**src/rtl/hamming_pkg.sv**
```systemverilog
// rtl/hamming_pkg.sv - shared widths, types, occupancy states and SECDED encode function
package hamming_pkg;

  localparam int DATA_W   = 26;
  localparam int N_CHECKB = 5;
  localparam int CW_W     = 32;

  typedef logic [DATA_W-1:0] data_t;
  typedef logic [CW_W-1:0]   cw_t;

  typedef enum logic [1:0] {
    OCC_EMPTY = 2'd0,
    OCC_ONE   = 2'd1,
    OCC_TWO   = 2'd2
  } occ_e;

  // Data fills every non-power-of-two position 3..31 in ascending order; bit 0 makes parity even.
  function automatic cw_t hamming_encode(input data_t d);
    cw_t  cw;
    int   j;
    logic p;
    cw = '0;
    j  = 0;
    for (int pos = 1; pos < CW_W; pos++) begin
      if ((pos & (pos - 1)) != 0) begin
        cw[pos] = d[j];
        j++;
      end
    end
    for (int k = 0; k < N_CHECKB; k++) begin
      p = 1'b0;
      for (int pos = 1; pos < CW_W; pos++) begin
        if (((pos & (pos - 1)) != 0) && ((pos >> k) & 1) == 1) p = p ^ cw[pos];
      end
      cw[1 << k] = p;
    end
    cw[0] = ^cw[CW_W-1:1];
    return cw;
  endfunction

endpackage

```
**src/rtl/hamming32t26d_enc_core.sv**
```systemverilog
// rtl/hamming32t26d_enc_core.sv - combinational 26-bit data to 32-bit SECDED codeword
module hamming32t26d_enc_core
  import hamming_pkg::*;
(
  input  data_t data,
  output cw_t   cw
);

  assign cw = hamming_encode(data);

endmodule

```
**src/rtl/hamming32t26d_enc_stream.sv**
```systemverilog
// rtl/hamming32t26d_enc_stream.sv - streaming SECDED encoder with 2-entry skid buffer
// Optional error injection when HAMMING_ENC_ERR_INJ_EN is defined.
module hamming32t26d_enc_stream
  import hamming_pkg::*;
#(
  parameter int CNT_W = 16
) (
  input  logic             clk_i,
  input  logic             rst_i,
  input  logic             flush_i,
  input  logic [25:0]      data_i,
  input  logic             valid_i,
  output logic             ready_o,
  output logic [31:0]      hv_o,
  output logic             valid_o,
  input  logic             ready_i,
  output logic [CNT_W-1:0] cnt_o
`ifdef HAMMING_ENC_ERR_INJ_EN
  ,
  input  logic             inj_arm_i,
  input  logic [31:0]      inj_mask_i,
  output logic             inj_pending_o
`endif
);

  occ_e state;
  cw_t  skid_q;
  cw_t  enc_cw;
  cw_t  store_cw;
  logic accept;
  logic out_hs;

  hamming32t26d_enc_core u_core (
    .data (data_i),
    .cw   (enc_cw)
  );

  // Ready depends only on registered occupancy and flush, never on ready_i.
  assign ready_o = (state != OCC_TWO) & ~flush_i;
  assign accept  = valid_i & ready_o;
  assign out_hs  = valid_o & ready_i;

`ifdef HAMMING_ENC_ERR_INJ_EN
  cw_t  inj_mask_q;
  cw_t  inj_eff;

  // A same-cycle arm overrides the latched mask for the word being accepted.
  always_comb begin
    inj_eff = '0;
    if (inj_arm_i)          inj_eff = inj_mask_i;
    else if (inj_pending_o) inj_eff = inj_mask_q;
  end
  assign store_cw = enc_cw ^ inj_eff;

  always_ff @(posedge clk_i or posedge rst_i) begin
    if (rst_i) begin
      inj_mask_q    <= '0;
      inj_pending_o <= 1'b0;
    end else begin
      if (inj_arm_i) inj_mask_q <= inj_mask_i;
      if (flush_i || accept) inj_pending_o <= 1'b0;
      else if (inj_arm_i)    inj_pending_o <= 1'b1;
    end
  end
`else
  assign store_cw = enc_cw;
`endif

  always_ff @(posedge clk_i or posedge rst_i) begin
    if (rst_i) begin
      state   <= OCC_EMPTY;
      valid_o <= 1'b0;
      hv_o    <= '0;
      skid_q  <= '0;
      cnt_o   <= '0;
    end else begin
      if (out_hs) cnt_o <= cnt_o + CNT_W'(1);
      if (flush_i) begin
        state   <= OCC_EMPTY;
        valid_o <= 1'b0;
      end else begin
        case (state)
          OCC_EMPTY: begin
            if (accept) begin
              hv_o    <= store_cw;
              valid_o <= 1'b1;
              state   <= OCC_ONE;
            end
          end
          OCC_ONE: begin
            if (accept && out_hs) begin
              hv_o <= store_cw;
            end else if (accept) begin
              skid_q <= store_cw;
              state  <= OCC_TWO;
            end else if (out_hs) begin
              valid_o <= 1'b0;
              state   <= OCC_EMPTY;
            end
          end
          OCC_TWO: begin
            if (out_hs) begin
              hv_o  <= skid_q;
              state <= OCC_ONE;
            end
          end
          default: begin
            state   <= OCC_EMPTY;
            valid_o <= 1'b0;
          end
        endcase
      end
    end
  end

`ifdef FORMAL
  always_ff @(posedge clk_i) begin
    assert (DATA_W == 26 && N_CHECKB == 5);
    if (!rst_i && !$past(rst_i) && !$past(flush_i) && $past(valid_o) && !$past(ready_i))
      assert (hv_o == $past(hv_o) && valid_o);
  end
`endif

endmodule
```
**config.mk**
```make
export PLATFORM = asap7
export DESIGN_NAME = hamming32t26d_enc_stream
export DESIGN_NICKNAME = d
export VERILOG_FILES = /design/src/rtl/hamming_pkg.sv /design/src/rtl/hamming32t26d_enc_core.sv /design/src/rtl/hamming32t26d_enc_stream.sv
export SDC_FILE = /design/constraint.sdc
export NUM_CORES = 1
export LEC_CHECK = 0
export ABC_AREA = 1
export BUFFER_PORTS_ARGS = -buffer_cell BUFx2_ASAP7_75t_R
export CORE_AREA = 1 1 12.9 15.4
export CORNER = BC
export DETAILED_ROUTE_END_ITERATION = 10
export DIE_AREA = 0 0 13.9 16.4
export PLACE_DENSITY = 0.68
export REMOVE_ABC_BUFFERS = 1
export SLEW_MARGIN = 5
export SYNTH_ARGS = -nofsm -noshare
export SYNTH_HDL_FRONTEND = slang
export SYNTH_SLANG_ARGS = --single-unit
```
**constraint.sdc**
```tcl
# times in ps, capacitances in fF
create_clock -name clk_i -period 385 [get_ports clk_i]
set_input_delay 96.25 -clock clk_i [delete_from_list [all_inputs] [get_ports clk_i]]
set_output_delay 96.25 -clock clk_i [all_outputs]
set_load 2 [all_outputs]
```
# After elaboration in Yosys (flattened, before gate mapping)
# Index checks and enable logic that the tools add are counted.
[totals] output_inout_bits=50 in_bits=31 reg_bits=83 elab_cells=119
[classes] n_bitwise=75 n_reduce_logical=8 muxes=17 add_sub_neg=1 eq_ne=13
[op_table] op="32-bit 2-to-1 mux" n=3
[op_table] op="32-bit case mux with 3 select lines" n=1
[op_table] op="1-bit XOR" n=70
[op_table] op="31-bit XOR reduction" n=1
[op_table] op="16-bit by 1-bit adder with 16-bit output (second input constant)" n=1
[op_table] op="3-bit inequality test (second input constant)" n=5
[op_table] op="2-bit 2-to-1 mux" n=6
[op_table] op="2-bit inequality test (second input constant)" n=5
[op_table] op="5-bit AND reduction" n=2
[op_table] op="4-bit AND reduction" n=2
[op_table] op="2-bit case mux with 3 select lines" n=1
[op_table] op="1-bit 2-to-1 mux" n=5
[op_table] op="4-bit inequality test (second input constant)" n=1
[op_table] op="1-bit AND" n=3
[op_table] op="1-bit case mux with 3 select lines" n=1
[op_table] op="3-bit nonzero test" n=1
[op_table] op="2-bit by 1-bit == test with 1-bit output (second input constant)" n=1
[op_table] op="2-bit == test (second input constant)" n=1
[op_table] op="2-bit logical NOT" n=1
[op_table] op="1-bit inverter" n=2
[op_table] op="1-bit logical AND" n=1

# Depth between registers and ports, before layout
# Gate-level depths: netlist of run 1.
[logic_depth] depth_word=17 depth_mapped=13

# By module
# From an unflattened synthesis of run 1, not the netlist that was laid out.
[unflattened] hier_cells=596 area_unflattened_um2=83.529
[by_module_without_submodules] module="hamming32t26d_enc_stream" area_each_um2=62.592 cells_each=423 n_inst=1 seq_area_each_um2=31.464
[by_module_without_submodules] module="hamming32t26d_enc_core" area_each_um2=20.937 cells_each=173 n_inst=1 seq_area_each_um2=0.000

# Least setup slack after synthesis of run 1
# OpenSTA, ideal clock, no wires.
[synth_timing] kind="input-to-reg" from="input port data_i[17]" to="register hv_o[0]" path_slack_ps=83.7 arrival_ps=286.3 cell_stages=12 setup_ps=15.0 path_cell_list="BUFx3 -> XOR2x2 -> XNOR2x2 -> XOR2x2 -> INVx1 -> OAI21x1 -> AOI21x1 -> NOR2x1 -> XOR2x1 -> NAND2x2 -> AOI21x1 -> OAI21x1"
[synth_via] elab_chain_cells=12
[synth_lines] item="start: declaration" line="hamming32t26d_enc_stream.sv:11" source="input logic [25:0] data_i,"
[synth_lines] item="1-bit XOR (9 in a row)" line="hamming_pkg.sv:33" source="if (((pos & (pos - 1)) != 0) && ((pos >> k) & 1) == 1) p = p ^ cw[pos];"
[synth_lines] item="31-bit XOR reduction *" line="hamming_pkg.sv:37" source="cw[0] = ^cw[CW_W-1:1];"
[synth_lines] item="32-bit 2-to-1 mux (on tied branches)" line="hamming32t26d_enc_stream.sv:91, hamming32t26d_enc_stream.sv:84"
[synth_lines] item="32-bit case mux with 3 select lines *" line="hamming32t26d_enc_stream.sv:82" source="case (state)"
[synth_lines] item="end signal: assignment" line="hamming32t26d_enc_stream.sv:85" source="hv_o <= store_cw;"
[synth_lines] item="end signal: assignment" line="hamming32t26d_enc_stream.sv:92" source="hv_o <= store_cw;"
[synth_lines] item="end signal: assignment" line="hamming32t26d_enc_stream.sv:103" source="hv_o <= skid_q;"
[synth_lines] item="end: declaration" line="hamming32t26d_enc_stream.sv:14" source="output logic [31:0] hv_o,"
# Every way passes the cells marked *; elsewhere a longest branch is shown, timed or not. The select of a mux whose other input is x is not followed.
# A chain may end at the register's enable or synchronous reset.

# Worst setup path in the final report of run 1
[layout_timing] from="register state[0]" to="output port ready_o"
[layout_via] elab_chain_cells=2
[layout_lines] item="start: declaration" line="hamming32t26d_enc_stream.sv:26" source="occ_e state;"
[layout_lines] item="start signal: assignment" line="hamming32t26d_enc_stream.sv:71" source="state <= OCC_EMPTY;"
[layout_lines] item="start signal: assignment" line="hamming32t26d_enc_stream.sv:79" source="state <= OCC_EMPTY;"
[layout_lines] item="start signal: assignment" line="hamming32t26d_enc_stream.sv:87" source="state <= OCC_ONE;"
[layout_lines] item="2-bit inequality test" line="hamming32t26d_enc_stream.sv:39" source="assign ready_o = (state != OCC_TWO) & ~flush_i;"
[layout_lines] item="1-bit AND" line="hamming32t26d_enc_stream.sv:39"
[layout_lines] item="end: declaration" line="hamming32t26d_enc_stream.sv:13" source="output logic ready_o,"
# Every way passes these cells.

==> results.yml, run 1 <==
clocking:
  cts_setup_buffers: 0
  root_buffer: "BUFx4"
  cts_buffers: 9
  clkLatencyLatePin_ps: 49
  clkTransAtPathRegs_ps: 19
  cts_hold_buffers: 0
  h-tree-depth: 3
  clockBufferDepth: 2
  cts.sinks: 83
  cts_tree: "built"
  ctsResizeCount: 0
floorplanning:
  fp-row-count: 53
  die_area_um2: 228
  die_h_um: 16.4
  ios: 81
  core_area_um2: 169
  dieWidth_um: 13.9
  start_util: 0.459
grt:
  grt_usage: 0.0787
  grt_pass1_wl_um: 2310
  grt_max_degree: 84
  grt_pass1_vias: 4920
  grt-ovfl-total: 0
worst_setup_path:
  cp_slowest_cell: "DFFASRHQNx1"
  crit_chain: "INVx1, NOR2x1, BUFx3, NOR2x1, BUFx2"
  worstSetupPathType: "register to output port"
  cp_max_fo: 20
  startpoint_type: "register"
  cp_slowest_stage_delay_ps: 50
  required_ps: 289
  path_buf_inv: 3
  path_common_cell: "NOR2x1"
  arrival_ps: 222
  cpLargestDelayFamily: "buffers and inverters"
  crit_path_end_kind: "output port"
synthesis:
  yosys_warnings: 1
  synthAdderAreaFrac: 0
  yosys.area_share.simple: 0.184
  postSynthCellCount: 552
  synth.cell_area_um2: 77.7
  synth_area_leaders: "DFFASRHQNx1, XOR2x2, AO21x1"
  netlist.area_leader.share: 0.405
  synth-compound-area-share: 0.177
  synth_area_leader_cell: "DFFASRHQNx1"
  synth-seq-area-share: 0.405
  synth-seq-cells: 83
  synth_comb_area_leader: "simple AND/OR/NAND/NOR gates"
  synth-xor-area-share: 0.163
  synth_area_per_cell_um2: 0.141
  ys_types: 26
routing:
  drc: 0
  postRouteAntennaNets: 0
  vias: 5066
  wl_um: 1410
  wl_per_cell_um: 1.72
  routed-wl-m4_um: 105
  drtIter0Drc: 117
  viasPerCell: 6.19
  m3_length_um: 715
  drtPass1Iterations: 3
  wl_m2_um: 532
power_and_ir_drop:
  powerDensity_mw_per_mm2: 18000
  leakage_nw: 47.1
  ir_drop_v: 0.00336
finish:
  diodes: 0
  layout_commonest_cell: "AO21x1"
  layout_common_cells: "AO21x1, DFFASRHQNx1, TIEHIx1"
  fillers: 944
  syn2layout_area_growth_pct: 16.7
  layout-drive-gt1-share: 0.281
  nets: 739
status:
  status: "complete, no violations"
sta:
  tightest_slew_ps: 139
  tns_ps: 0
  period_share: 0.827
  timing.final.ws_setup_ps: 66.7
  fin_crit_ps: 318
  final-hold-violation-count: 0
  finClkSkew_ps: 3.49
  setup_viol: 0
  rsz0062_at_grt: "no"
  maxSlewViolCount: 0
  fmax_mhz: 3140
  slew_headroom: 0.567
placed_design:
  dp_hpwl_um: 1040
  gp_congestion: 0.536
  portBuffers: 80
  dpl_worst_slack_ps: 61.9
worst_hold_path:
  hp-class: "register to register"
job:
  drv_cap: 0
Yosys cell counts, drive strengths merged:
master      n
AO221       1
NOR3        4
AND4        1
AOI21      17
NAND2      37
AND2       11
XOR2       65
NOR2       70
DFFASRHQN  83
AO21       85
OA211      14
OA21        2
INV        82
NAND3      12
AND3       10
OAI21      20
AND5        2
BUF        22
XNOR2      13
TIEHI       1
cell families after synthesis:
logic type | count (synthesis)
AOI/OAI and AO/OA | 139
xor gates and xnor gates | 78
buffers and inverters | 104
DFF | 83
other | 1
and+or+nand+nor | 147
registers in the layout (all words and copies together), names as in the netlist:
name     count
cnt_o       16
hv_o        32
skid_q      32
state        2
valid_o      1
layer usage:
metal  up-vias  global-route usage  part of all wire
M1        1952                   -                 -
M2        2822               0.167              0.38
M3         234               0.166              0.51
M4          56              0.0219             0.074
M5           2              0.0307             0.041
M6           0                   0                 0
M7           -                   0                 0
power by group:
group          total (mW)  switching (mW)  internal, mW  leakage, nW
registers           0.612          0.0965         0.515         9.50
clock network       0.212           0.116        0.0963         1.33
logic               0.804           0.414         0.390         36.3
total                1.63           0.626          1.00         47.1
area by class of cell:
type / count / area [um2] / area share
Multi-Input combinational cell: 364 / 40.7 / 0.449
Sequential cell: 83 / 31.5 / 0.347
Timing Repair Buffer: 85 / 6.44 / 0.0711
Inverter: 82 / 3.63 / 0.0400
Tie cell: 83 / 3.63 / 0.0400
Tap cell: 106 / 3.09 / 0.0341
Clock buffer: 13 / 1.47 / 0.0162
Clock inverter: 3 / 0.248 / 0.00273
worst paths after layout:
| check | startpoint | end | slack (ps) | cells after the start |
|---|---|---|---|---|
| setup / recovery | state[0] | ready_o | 67 | 5 |
| hold / removal | hv_o[16] | hv_o[16] | 38 | 1 |
| setup reg to reg | state[0] | hv_o[17] | 123 | 7 |
| hold reg to reg | hv_o[16] | hv_o[16] | 38 | 1 |
| max in group asynchronous | rst_i | skid_q[10] | 272 | 3 |
| min in group asynchronous | rst_i | hv_o[26] | 68 | 3 |
through the flow:
stage,instance area [um2],power (mW),instances,util,hold WS (ps)
6_report,90.7,1.63,819,0.536,37.8
5_1_grt,90.7,1.69,819,0.536,39.2
4_1_cts,90.7,1.64,819,0.536,38.3
3_5_place_dp,89.0,1.43,803,0.526,38.2
3_3_place_gp,89.0,1.41,803,0.526,38.3
2_1_floorplan,79.4,1.26,612,-,36.9
Power figures use the tool's default switching activity.
==> inputs of run 2 (changes only) <==
==> constraint.sdc (replaced) <==
# times in ps, capacitances in fF
create_clock -name clk_i -period 330 [get_ports clk_i]
set_input_delay 82.5 -clock clk_i [delete_from_list [all_inputs] [get_ports clk_i]]
set_output_delay 82.5 -clock clk_i [all_outputs]
set_load 2 [all_outputs]
==> run 2 against run 1 <==
Against the previous run: sequential share of layout area fell by 0.14 points; cell area is 0.42% higher; wire length shrank 1.2%; clock power increased by 20%; final cell count increased by 0.49%; worst setup slack worse by 6.5 ps; largest cell class unchanged.
==> results.yml, run 2 (synthesis gave the netlist of run 1 again) <==
finish:
  layout_common_cells: "AO21x1, DFFASRHQNx1, TIEHIx1"
  nets: 743
  layout_commonest_cell: "AO21x1"
  syn2layout_area_growth_pct: 17.2
  layout-drive-gt1-share: 0.285
  final_core_util: 0.538
  diodes: 0
  top_regs: "hv_o x32, skid_q x32, cnt_o x16"
worst_hold_path:
  hp-class: "register to register"
floorplanning:
  start_util: 0.459
  dieWidth_um: 13.9
  die_h_um: 16.4
  ios: 81
  core_area_um2: 169
  die_area_um2: 228
  fp-row-count: 53
routing:
  m3_length_um: 718
  viasPerCell: 6.17
  wl_um: 1400
  routed-wl-m4_um: 117
  postRouteAntennaNets: 0
  drtIter0Drc: 107
  wl_per_cell_um: 1.70
  drtPass1Iterations: 3
  wl_m2_um: 499
  drc: 0
  vias: 5077
worst_setup_path:
  cp_slowest_stage_delay_ps: 49
  startpoint_type: "register"
  crit_path_end_kind: "output port"
  path_common_cell: "NOR2x1"
  crit_chain: "INVx1, NOR2x1, NOR2x1, BUFx2"
  required_ps: 248
  worstSetupPathType: "register to output port"
  cp_max_fo: 13
  cp_slowest_cell: "DFFASRHQNx1"
  arrival_ps: 187
power_and_ir_drop:
  intPower_mw: 1.18
  powerDensity_mw_per_mm2: 20900
  p_switching_mw: 0.728
  switching_share: 0.382
  seqPwrFrac: 0.375
  comb_power_share: 0.492
  p_total_mw: 1.91
  ir_drop_v: 0.00422
  p_clk_frac: 0.133
  leakage_nw: 47.5
grt:
  top_usage_layer: "M3"
  grt_usage: 0.0777
  grt-ovfl-total: 0
  use_m3: 0.167
  grt_pass1_wl_um: 2300
  grt_pass1_vias: 4971
  grt_max_degree: 45
  grtUsagem2: 0.163
  use_m4: 0.0209
clocking:
  root_buffer: "BUFx4"
  cts_hold_buffers: 0
  cts_buffers: 9
  h-tree-depth: 3
  clkTransAtPathRegs_ps: 19
  clockBufferDepth: 2
  clkLatencyLatePin_ps: 48
  cts_setup_buffers: 0
  cts.sinks: 83
  cts_tree: "built"
  ctsResizeCount: 0
status:
  status: "complete, no violations"
sta:
  finClkSkew_ps: 2.65
  fin_crit_ps: 270
  tns_ps: 0
  final-hold-violation-count: 0
  tightest_slew_ps: 88.4
  rsz0062_at_grt: "no"
  fmax_mhz: 3710
  slew_headroom: 0.724
  maxSlewViolCount: 0
  setup_viol: 0
  period_share: 0.818
job:
  drv_cap: 0
placed_design:
  gp_congestion: 0.541
  dp_hpwl_um: 1080
  portBuffers: 80
## run 2: cell types whose count changed in the layout (fill, tap and decap cells not counted), sizes merged
cell  before  now
BUF       98  102
## run 2: worst paths after layout
| check | end | cells past startpoint | from | slack (ps) |
|---|---|---|---|---|
| max | ready_o | 4 | state[0] | 60 |
| min | hv_o[1] | 1 | hv_o[1] | 38 |
| max reg2reg | hv_o[18] | 7 | state[0] | 83 |
| min reg2reg | hv_o[1] | 1 | hv_o[1] | 38 |
| max in group asynchronous | skid_q[14] | 3 | rst_i | 211 |
| min in group asynchronous | hv_o[19] | 2 | rst_i | 50 |
## run 2: power groups by stage
stage / clock network (mW) / logic [mW] / registers [mW]
after floorplan: 0 / 0.759 / 0.716
after global placement: 0 / 0.930 / 0.723
after global routing: 0.270 / 0.983 / 0.724
after detailed placement: 0 / 0.940 / 0.726
final: 0.254 / 0.938 / 0.714
after CTS: 0.259 / 0.944 / 0.716
## run 2: per-stage QoR
| stage | cell area (um2) | setup WS, ps | hold WS, ps | std cells |
|---|---|---|---|---|
| CTS | 91.1 | 56.5 | 38.5 | 823 |
| global placement | 89.2 | 23.4 | 38.3 | 807 |
| detailed placement | 89.2 | 20.1 | 38.4 | 807 |
| floorplan | 79.4 | -8.81 | 36.9 | 612 |
| global route | 91.1 | 50.5 | 39.3 | 823 |
| finish | 91.1 | 60.2 | 38.1 | 823 |
## run 2: metal layers
| metal | up-vias | part of all wire |
|---|---|---|
| M7 | - | 0 |
| M6 | 0 | 0 |
| M5 | 0 | 0.043 |
| M4 | 51 | 0.084 |
| M3 | 252 | 0.51 |
| M2 | 2812 | 0.36 |
| M1 | 1962 | - |
## run 2: area by class of cell
type / instances / area, um2
clock buffer: 13 / 1.57
clock inverter: 3 / 0.233
fill: 923 / 78.2
inverter: 82 / 3.63
multi-input combinational: 364 / 40.7
sequential: 83 / 31.5
tap: 106 / 3.09
tie: 83 / 3.63
timing repair buffer: 89 / 6.74
## run 2: worst max-delay path, delay by kind of cell, from the launching register on
kind / cells / cell delay (ps)
flip-flops: 1 / 49
buffers and inverters: 2 / 36
AND/OR/NAND/NOR: 2 / 54
==> inputs of run 3 (changes only) <==
==> constraint.sdc (replaced) <==
# times in ps, capacitances in fF
create_clock -name clk_i -period 280 [get_ports clk_i]
set_input_delay 70 -clock clk_i [delete_from_list [all_inputs] [get_ports clk_i]]
set_output_delay 70 -clock clk_i [all_outputs]
set_load 2 [all_outputs]
==> run 3 against run 2 <==
Against the previous run: worst setup slack worse by 32 ps; cell area rose by 3.1%; die area is the same; largest cell class unchanged; combinational power up 22%; critical endpoint unchanged.
==> results.yml, run 3 (synthesis gave the netlist of run 1 again) <==
routing:
  postRouteAntennaNets: 0
  wl_um: 1440
  m3_length_um: 762
  drc: 0
  vias: 5208
  wl_m2_um: 529
  wl_per_cell_um: 1.69
  drtIter0Drc: 90
  viasPerCell: 6.09
  routed-wl-m4_um: 102
  drtPass1Iterations: 4
clocking:
  clockBufferDepth: 2
  h-tree-depth: 3
  cts_buffers: 9
  cts_setup_buffers: 0
  clkLatencyLatePin_ps: 48
  cts_hold_buffers: 0
  cts.sinks: 83
  ctsResizeCount: 0
  cts_tree: "built"
  root_buffer: "BUFx4"
  clkTransAtPathRegs_ps: 18
worst_setup_path:
  path_common_cell: "NOR2x1"
  rr_startpoint: "state[0]"
  cp_slowest_cell: "DFFASRHQNx1"
  path_buf_inv: 3
  cp_max_fo: 29
  required_ps: 210
  arrival_ps: 182
  crit_chain: "INVx1, NOR2x1, BUFx6f, NOR2x1, BUFx2"
  startpoint: "state[0]"
  cpLargestDelayFamily: "buffers and inverters"
  worstSetupPathType: "register to output port"
  cp_slowest_stage_delay_ps: 49
  crit_path_end_kind: "output port"
  startpoint_type: "register"
floorplanning:
  core_area_um2: 169
  fp-row-count: 53
  ios: 81
  dieWidth_um: 13.9
  start_util: 0.459
  die_area_um2: 228
  die_h_um: 16.4
power_and_ir_drop:
  ir_drop_v: 0.00555
  powerDensity_mw_per_mm2: 24000
  switching_share: 0.380
  leakage_nw: 49.8
  p_clk_frac: 0.119
  p_switching_mw: 0.856
  intPower_mw: 1.40
  seqPwrFrac: 0.374
  comb_power_share: 0.507
placed_design:
  placed_area_um2: 92.4
  dpl_worst_slack_ps: -9.88
  dp_cells: 842
  gp_congestion: 0.559
  dp_hpwl_um: 1120
  portBuffers: 80
finish:
  stdcell_count: 855
  stdcell_area_um2: 93.9
  top_regs: "hv_o x32, skid_q x32, cnt_o x16"
  diodes: 0
  layout_commonest_cell: "AO21x1"
  layout_common_cells: "AO21x1, DFFASRHQNx1, TIEHIx1"
  nets: 778
  layout-drive-gt1-share: 0.315
  fillers: 904
  final_core_util: 0.555
  syn2layout_area_growth_pct: 20.9
grt:
  grt_usage: 0.0816
  grt-ovfl-total: 0
  grt_pass1_wl_um: 2400
  grt_max_degree: 45
  grt_pass1_vias: 5155
sta:
  whs_ps: 38.5
  slew_headroom: 0.582
  maxSlewViolCount: 0
  period_share: 0.900
  fin_crit_ps: 252
  tightest_slew_ps: 134
  rsz0062_at_grt: "no"
  fmax_mhz: 3970
  final-hold-violation-count: 0
  setup_viol: 0
  timing.final.ws_setup_ps: 28.0
  finClkSkew_ps: 2.88
worst_hold_path:
  hp-start: "hv_o[16]"
  hp-class: "register to register"
job:
  drv_cap: 0
status:
  status: "complete, no violations"
-- run 3: final timing paths --
| check | endpoint | slack [ps] | depth (start not counted) |
|---|---|---|---|
| worst min-delay path | hv_o[16] | 38 | 1 |
| min in group asynchronous | hv_o[26] | 42 | 2 |
| worst min register to register | hv_o[16] | 38 | 1 |
| max in group asynchronous | skid_q[11] | 157 | 3 |
| worst max register to register | hv_o[22] | 43 | 8 |
| worst max-delay path | ready_o | 28 | 5 |
-- run 3: layout make-up --
| class | instances | area, um2 | area share |
|---|---|---|---|
| clock buffer | 11 | 1.33 | 0.0141 |
| tie | 83 | 3.63 | 0.0387 |
| timing repair buffer | 124 | 9.91 | 0.106 |
| tap | 106 | 3.09 | 0.0329 |
| inverter | 82 | 3.63 | 0.0387 |
| multi-input combinational | 364 | 40.7 | 0.433 |
| clock inverter | 2 | 0.146 | 0.00155 |
| sequential | 83 | 31.5 | 0.335 |
-- run 3: power groups by stage --
stage / Sequential (mW) / Clock [mW] / Combinational (mW)
finish: 0.843 / 0.269 / 1.14
global route: 0.855 / 0.287 / 1.20
CTS: 0.844 / 0.274 / 1.15
detailed placement: 0.856 / 0 / 1.15
global placement: 0.852 / 0 / 1.14
floorplan: 0.843 / 0 / 0.895
-- run 3: metal layers --
layer / up-vias / track usage / part of all wire
M4: 47 / 0.0205 / 0.071
M3: 241 / 0.179 / 0.53
M1: 2031 / - / -
M5: 0 / 0.0269 / 0.033
M2: 2889 / 0.170 / 0.37
M7: - / 0 / 0
M6: 0 / 0 / 0
-- run 3: through the flow --
| step | setup TNS (ps) | total power [mW] |
|---|---|---|
| 3_5_place_dp | -17.8 | 2.00 |
| 5_1_grt | 0 | 2.34 |
| 3_3_place_gp | -10.6 | 1.99 |
| 4_1_cts | 0 | 2.27 |
| 6_report | 0 | 2.26 |
| 2_1_floorplan | -1245 | 1.74 |
